--- config.mk ---
export PLATFORM = asap7
export DESIGN_NAME = regfile_mp
export DESIGN_NICKNAME = d
export VERILOG_FILES = /design/src/rtl/regfile_pkg.sv /design/src/rtl/regfile_init_seq.sv /design/src/rtl/regfile_mp.sv
export SDC_FILE = /design/constraint.sdc
export NUM_CORES = 2
export LEC_CHECK = 0
export BUFFER_PORTS_ARGS = -buffer_cell BUFx2_ASAP7_75t_R
export CORE_MARGIN = 1.2
export CORE_UTILIZATION = 45
export CORNER = TC
export DETAILED_ROUTE_END_ITERATION = 12
export SLEW_MARGIN = 20
export SYNTH_ARGS = -nofsm -noshare
export SYNTH_HDL_FRONTEND = slang
export SYNTH_HIERARCHICAL = 1
export SYNTH_MINIMUM_KEEP_SIZE = 0
export SYNTH_SLANG_ARGS = --single-unit
--- constraint.sdc ---
# times in ps, capacitances in fF
create_clock -name clk -period 640 [get_ports clk]
set_input_delay 192 -clock clk [delete_from_list [all_inputs] [get_ports clk]]
set_output_delay 192 -clock clk [all_outputs]
set_load 1 [all_outputs]
--- src/rtl/regfile_pkg.sv ---
`default_nettype none
// ---------------------------------------------------------------------------
// regfile_pkg : shared state encoding and default sizes for regfile_mp
// Rev 1.0
// ---------------------------------------------------------------------------
package regfile_pkg;

  localparam int          DATA_W_DEF   = 32;
  localparam int          ADDR_W_DEF   = 6;
  localparam logic [31:0] INIT_VAL_DEF = 32'h0000_0002;

  typedef enum logic [0:0] {
    INIT  = 1'b0,
    READY = 1'b1
  } state_e;

endpackage : regfile_pkg
`default_nettype wire

--- src/rtl/regfile_init_seq.sv ---
`default_nettype none
// ---------------------------------------------------------------------------
// regfile_init_seq : INIT/READY FSM and sweep index for the register file
// Rev 1.0
// ---------------------------------------------------------------------------
module regfile_init_seq
  import regfile_pkg::*;
#(
  parameter int ADDR_W = ADDR_W_DEF
) (
  input  logic            clk,
  input  logic            rst_n,
  input  logic            init_req,
  output logic [ADDR_W:0] idx,
  output logic            sweep_we,
  output logic            ready
);

  // One spare MSB keeps the last-entry compare free of wrap-around.
  localparam logic [ADDR_W:0] LAST_IDX = (ADDR_W+1)'((2**ADDR_W) - 1);
  localparam logic [ADDR_W:0] IDX_ONE  = (ADDR_W+1)'(1);

  state_e          state_q, state_d;
  logic [ADDR_W:0] idx_q, idx_d;

  always_comb begin
    state_d = state_q;
    idx_d   = idx_q;
    unique case (state_q)
      INIT: begin
        if (idx_q == LAST_IDX) begin
          state_d = READY;
          idx_d   = '0;
        end else begin
          idx_d = idx_q + IDX_ONE;
        end
      end
      READY: begin
        if (init_req) begin
          state_d = INIT;
          idx_d   = '0;
        end
      end
    endcase
  end

  always_ff @(posedge clk or negedge rst_n) begin
    if (!rst_n) begin
      state_q <= INIT;
      idx_q   <= '0;
    end else begin
      state_q <= state_d;
      idx_q   <= idx_d;
    end
  end

  assign idx      = idx_q;
  assign sweep_we = (state_q == INIT);
  assign ready    = (state_q == READY);

endmodule : regfile_init_seq
`default_nettype wire

--- src/rtl/regfile_mp.sv ---
`default_nettype none
// ---------------------------------------------------------------------------
// regfile_mp : multi-read-port register file with power-up init sweep
// Optional same-cycle write forwarding: define REGFILE_BYPASS_EN.  Rev 1.0
// ---------------------------------------------------------------------------
module regfile_mp
  import regfile_pkg::*;
#(
  parameter int                DATA_W   = DATA_W_DEF,
  parameter int                ADDR_W   = ADDR_W_DEF,
  parameter int                NUM_RD   = 2,
  parameter int                INIT_CNT = 2,
  parameter logic [DATA_W-1:0] INIT_VAL = DATA_W'(INIT_VAL_DEF)
) (
  input  logic                     clk,
  input  logic                     rst_n,
  input  logic                     init_req,
  output logic                     ready,
  input  logic [NUM_RD*ADDR_W-1:0] rd_addr,
  output logic [NUM_RD*DATA_W-1:0] rd_data,
  input  logic                     wr_en,
  input  logic [ADDR_W-1:0]        wr_addr,
  input  logic [DATA_W-1:0]        wr_data,
  output logic                     wr_drop
);

  localparam int              DEPTH      = 2**ADDR_W;
  localparam logic [ADDR_W:0] INIT_CNT_W = (ADDR_W+1)'(INIT_CNT);

  logic [ADDR_W:0]   idx;
  logic              sweep_we;
  logic              mem_we;
  logic [ADDR_W-1:0] mem_waddr;
  logic [DATA_W-1:0] mem_wdata;
  logic              wr_drop_q, wr_drop_d;
  logic [DATA_W-1:0] mem_q [DEPTH];

  regfile_init_seq #(
    .ADDR_W (ADDR_W)
  ) u_init_seq (
    .clk      (clk),
    .rst_n    (rst_n),
    .init_req (init_req),
    .idx      (idx),
    .sweep_we (sweep_we),
    .ready    (ready)
  );

  // The sweep owns the write port while it runs; user writes are dropped.
  always_comb begin
    mem_we    = sweep_we | (ready & wr_en);
    mem_waddr = wr_addr;
    mem_wdata = wr_data;
    if (sweep_we) begin
      mem_waddr = idx[ADDR_W-1:0];
      mem_wdata = (idx < INIT_CNT_W) ? INIT_VAL : '0;
    end
    wr_drop_d = wr_en & ~ready;
  end

  always_ff @(posedge clk) begin
    if (mem_we) begin
      mem_q[mem_waddr] <= mem_wdata;
    end
  end

  always_ff @(posedge clk or negedge rst_n) begin
    if (!rst_n) begin
      wr_drop_q <= 1'b0;
    end else begin
      wr_drop_q <= wr_drop_d;
    end
  end

  assign wr_drop = wr_drop_q;

  for (genvar k = 0; k < NUM_RD; k++) begin : g_rd
    logic [ADDR_W-1:0] raddr;
    logic              fwd;

    assign raddr = rd_addr[k*ADDR_W +: ADDR_W];
`ifdef REGFILE_BYPASS_EN
    assign fwd = ready & wr_en & (wr_addr == raddr);
`else
    assign fwd = 1'b0;
`endif
    assign rd_data[k*DATA_W +: DATA_W] = !ready ? '0 : (fwd ? wr_data : mem_q[raddr]);
  end

endmodule : regfile_mp
`default_nettype wire

# Word level (Yosys, flattened, before mapping)
# Memories as Yosys holds them, arrays and structs flattened.
# Index checks and enable logic that the tools add are counted.
# classes
magnitude_cmp,1
bitwise,4
n_mux,13
n_eq_ne,2
n_addsub,1
# op_table
operator,count
two-way mux 32 bit,3
two-way mux 7 bit,2
case mux 7 bit (2 select lines),1
"adder 7 x 1 -> 7 bit, second input constant",1
"equality test 7 x 6 -> 1 bit, second input constant",1
"< comparator 7 x 2 -> 1 bit, second input constant",1
two-way mux 6 bit,1
two-way mux 1 bit,4
bitwise AND 1 bit,2
two-way mux 2 bit,1
"!= test 2 bit, second input constant",1
case mux 1 bit (2 select lines),1
NOT 1 bit,1
bitwise OR 1 bit,1
# totals
reg_bits,9
mem_count,1
elab_cells,25
inputBits,54
mem_bits_rw,2048
out_inout_bits,66
# mem_list
name,depth,word_bits,rd,rd_ports_with_merged_regs,write_ports,line,rtl
mem_q,64,32,2,0,1,regfile_mp.sv:36,logic [DATA_W-1:0] mem_q [DEPTH];

# Logic depth before layout (Yosys ltp)
# depth
word_depth,4
ltp_mapped,11
mapped_depth_nobuf,7

# Hierarchy
# The synthesis kept the hierarchy.
# by_module_without_submodules
mod,area_each_um2,cells_per_inst,seq_area_each_um2,instances
regfile_mp,1717.830,14729,597.576,1
regfile_init_seq,6.313,45,3.033,1

# Worst setup path before layout
# Ideal clock, no wire load.
# synth_path
path_kind,input-to-output
start,input port rd_addr[2]
end,output port rd_data[15]
t_required_ps,448.0
path_stages,9
arrival_ps,443.3
path_slack_ps,4.7
cell_sequence,BUFx3 INVx2 AND2x2 BUFx2 OA211x2 OR4x1 AO22x1 OR3x1 OA211x2
# synth_via
elab_chain_len,2
# synth_lines
item,line,rtl
start: declaration,regfile_mp.sv:19,"input logic [NUM_RD*ADDR_W-1:0] rd_addr,"
memory read (64 x 32 bit),n/a,
two-way mux 32 bit,regfile_mp.sv:87,assign rd_data[k*DATA_W +: DATA_W] = !ready ? '0 : (fwd ? wr_data : mem_q[raddr]);
end: declaration,regfile_mp.sv:20,"output logic [NUM_RD*DATA_W-1:0] rd_data,"
# No other way between the ends.

# Worst setup path in the final report
# layout_path
start,input port rd_addr[7]
end,output port rd_data[57]
# The elaborated chain is that of the path after synthesis.

==> results.json <==
{
  "dpl.hpwl_um": 45910,
  "fin_crit_ps": 749.2,
  "drc": 0,
  "worstSetupEndpointType": "output port",
  "mappedNetlistArea_mm2": 0.001724,
  "routed_wl_um": 67950,
  "num_antenna_cells": 0,
  "crit_path_top_delay_cell": "OA211x2_ASAP7_75t_R",
  "detailroute.wirelength.m3_um": 31180,
  "required_ps": 448,
  "place.port_buffers": 119,
  "clkTransAtPathRegs_ps": 16,
  "cts.path.max_buffers": 4,
  "hold_violations": 0,
  "worst_setup_path_start_kind": "input port",
  "gp_routability_congestion": 0.6505,
  "vdd_ir_drop_max_uv": 4345,
  "yosysSeqAreaShare": 0.3484,
  "floorplan.initialDensity": 0.4530,
  "max-slew-margin-rel": 0.1906,
  "crit_path_setup_slack_layout_ps": -109.2,
  "die-height_um": 64.30,
  "global_route.usage.total": 0.1868,
  "max_freq_mhz": 1335,
  "async_flop_share": 0.004375,
  "floorplan.rows": 228,
  "worstSetupPathType": "input port to output port",
  "worst_setup_path_startpoint": "rd_addr[7]",
  "final_max_slew_viol_count": 0,
  "clock_sinks": 2057,
  "post-route-period-util": 1.171,
  "min-delay-start": "mem_q[25][29]$_DFFE_PP_",
  "total_power_mw": 16.85,
  "crit_chain": "BUFx4f > INVx8 > BUFx12f > OA211x2 > OA21x2 > OR4x1 > AO21x1 > AO21x1 > OA21x2 > BUFx3",
  "drtPass1Iterations": 6,
  "worstSkewPairLatency_ps": 132,
  "timing.critical_path.slowest_cell_delay_ps": 76,
  "worst-path-max-fanout": 29,
  "synth_top_area_share": 0.3464,
  "clk_root_buffer_cell": "BUFx16f_ASAP7_75t_R",
  "dr.first_iter.drc_count": 4118,
  "post_synth_most_frequent_cells": "AO21x1_ASAP7_75t_R (2609), DFFHQNx1_ASAP7_75t_R (2048), NAND2x1_ASAP7_75t_R (1799)",
  "ys_warn_count": 33,
  "ys_ff_latch": 2057,
  "synth_cell_type_count": 44,
  "core_area_mm2": 0.003806,
  "maximum_number_of_pins_on_one_net_before_global_route_repair": 65,
  "most_area_hungry_cell_type_in_the_yosys_netlist": "DFFHQNx1_ASAP7_75t_R",
  "numCtsBuffers": 124,
  "synth_most_common_cell": "AO21x1_ASAP7_75t_R",
  "min-delay-path-class": "register to register",
  "timing.critical_path.arrival_ps": 557,
  "outcome": "finished, violations left",
  "post-route-util": 0.5058,
  "power_density_mw_per_mm2": 8752,
  "detail_route.wirelength.m2_um": 22430,
  "synth.area.top_cells": "DFFHQNx1_ASAP7_75t_R (35%), AO21x1_ASAP7_75t_R (13%), OA211x2_ASAP7_75t_R (12%), NAND2x1_ASAP7_75t_R (9.1%), NOR2x1_ASAP7_75t_R (7.3%)",
  "finalInstanceArea_mm2": 0.001925,
  "critPathTopFamily": "compound AO/OA/AOI/OAI gates",
  "routed-via-count": 150213,
  "vias_per_cell": 9.435,
  "globalRouteOverflowTotal": 0,
  "share_of_post_route_cells_with_drive_strength_above_1": 0.3260,
  "yosys_most_used_dff": "DFFHQNx1_ASAP7_75t_R",
  "m4RoutedLength_um": 11510,
  "synthesis.instances": 14774,
  "h-tree-depth": 3,
  "leakage_power_nw": 1850,
  "synthesis.area_per_instance_um2": 0.1167,
  "finish.net_count": 15195,
  "violations": "setup timing",
  "setup_tns_ps": -5625,
  "worstMarginPinSlew_ps": 259.0,
  "area_growth_pct": 11.65,
  "finClkSkew_ps": 13.72,
  "rsz0062_at_grt": "yes",
  "wl_per_cell_um": 4.268,
  "placement.cell_area_mm2": 0.001785,
  "boundaryPins": 120,
  "grt_pass1_wl_um": 89230,
  "finalSetupViolations": 64,
  "die_w_um": 64.30,
  "ant_nets": 0,
  "first_global_vias": 117858,
  "cp.buffers_inverters": 4,
  "design.die.area_mm2": 0.004134,
  "placement.setup.worst_slack_ps": -148.2,
  "max-cap-violations": 0,
  "tritoncts_clock_tree": "done",
  "reg2reg_from": "u_init_seq/ready$_DFF_PN0_"
}
==> cell type report <==
class | count | area (µm²)
Fill cell | 20244 | 1881
Multi-Input combinational cell | 10070 | 959.7
Sequential cell | 2057 | 600.6
Timing Repair Buffer | 1724 | 223.4
Clock buffer | 196 | 66.97
Inverter | 1151 | 51.32
Tap cell | 686 | 20.00
Clock inverter | 24 | 2.216
Timing Repair inverter | 4 | 0.4374
Tie cell | 9 | 0.3937
==> layout by cell type (no fill, tap or decap), types with 20 or more instances in the layout <==
master	n
BUFx4_ASAP7_75t_R	21
BUFx4f_ASAP7_75t_R	109
AOI21x1_ASAP7_75t_R	69
NAND2x1_ASAP7_75t_R	1788
BUFx3_ASAP7_75t_R	862
AND3x1_ASAP7_75t_R	367
OA33x2_ASAP7_75t_R	46
BUFx2_ASAP7_75t_R	69
OR4x1_ASAP7_75t_R	194
DFFHQNx1_ASAP7_75t_R	2048
OAI21x1_ASAP7_75t_R	45
AO32x1_ASAP7_75t_R	50
BUFx24_ASAP7_75t_R	128
BUFx12f_ASAP7_75t_R	230
OR3x1_ASAP7_75t_R	395
AO21x2_ASAP7_75t_R	20
OA21x2_ASAP7_75t_R	307
AND2x2_ASAP7_75t_R	664
BUFx10_ASAP7_75t_R	44
NOR2x1_ASAP7_75t_R	1442
OR2x2_ASAP7_75t_R	111
INVx1_ASAP7_75t_R	1138
AND4x1_ASAP7_75t_R	25
OA211x2_ASAP7_75t_R	1762
AOI211x1_ASAP7_75t_R	59
AO21x1_ASAP7_75t_R	2590
BUFx6f_ASAP7_75t_R	435
==> power by group <==
part / switching, mW / internal [mW] / leakage (nW)
Combinational: 2.55 / 3.03 / 1280
Clock: 1.49 / 2.33 / 109
Sequential: 1.33 / 6.12 / 458
Total: 5.37 / 11.5 / 1850
==> logic make-up (layout without fill, tap and decap cells) <==
kind of cell / Yosys count / in the layout / share of synthesized area
DFF: 2057 / 2057 / 0.3484
buffers and inverters: 2645 / 3099 / 0.09658
AOI/OAI and AO/OA: 5004 / 5004 / 0.2955
and+or+nand+nor: 5066 / 5066 / 0.2595
other: 2 / 9 / 0.00005074
==> worst paths after layout <==
kind,end,cells past startpoint,slack (ps)
max,rd_data[57],10,-109
min,mem_q[25][29]$_DFFE_PP_,1,56
max reg2reg,mem_q[60][10]$_DFFE_PP_,9,63
min reg2reg,mem_q[25][29]$_DFFE_PP_,1,56
max in group asynchronous,u_init_seq/idx[2]$_DFFE_PN0P_,1,562
min in group asynchronous,u_init_seq/idx[3]$_DFFE_PN0P_,1,57
==> layer usage <==
layer  track usage  up-vias  part of all wire
M1               -    50939                 -
M2          0.4238    83833              0.33
M3          0.3653    14117              0.46
M4         0.07887     1255              0.17
M5         0.04456       53             0.039
M6       0.0005212       16           0.00079
M7        0.001953        -            0.0015
==> timing repair <==
action,in CTS,in global routing
cloned,86,18
resized for setup,653,174
setup buffers,122,61
pin swaps,180,164
hold buffers,0,0
endpoints found under the setup margin,64,64
==> state kept, by name, summed over array words and instances, names as in the netlist <==
name	flops
mem_q	2048
u_init_seq/idx	7
u_init_seq/ready	1
wr_drop	1
==> stage by stage <==
stage / std cells / hold WS [ps]
2_1_floorplan: 14781 / 52.03
3_3_place_gp: 15422 / 54.18
3_5_place_dp: 15422 / 54.32
4_1_cts: 15850 / 27.31
5_1_grt: 15921 / 44.34
6_report: 15921 / 55.56
(Power assumes the default switching activity.)
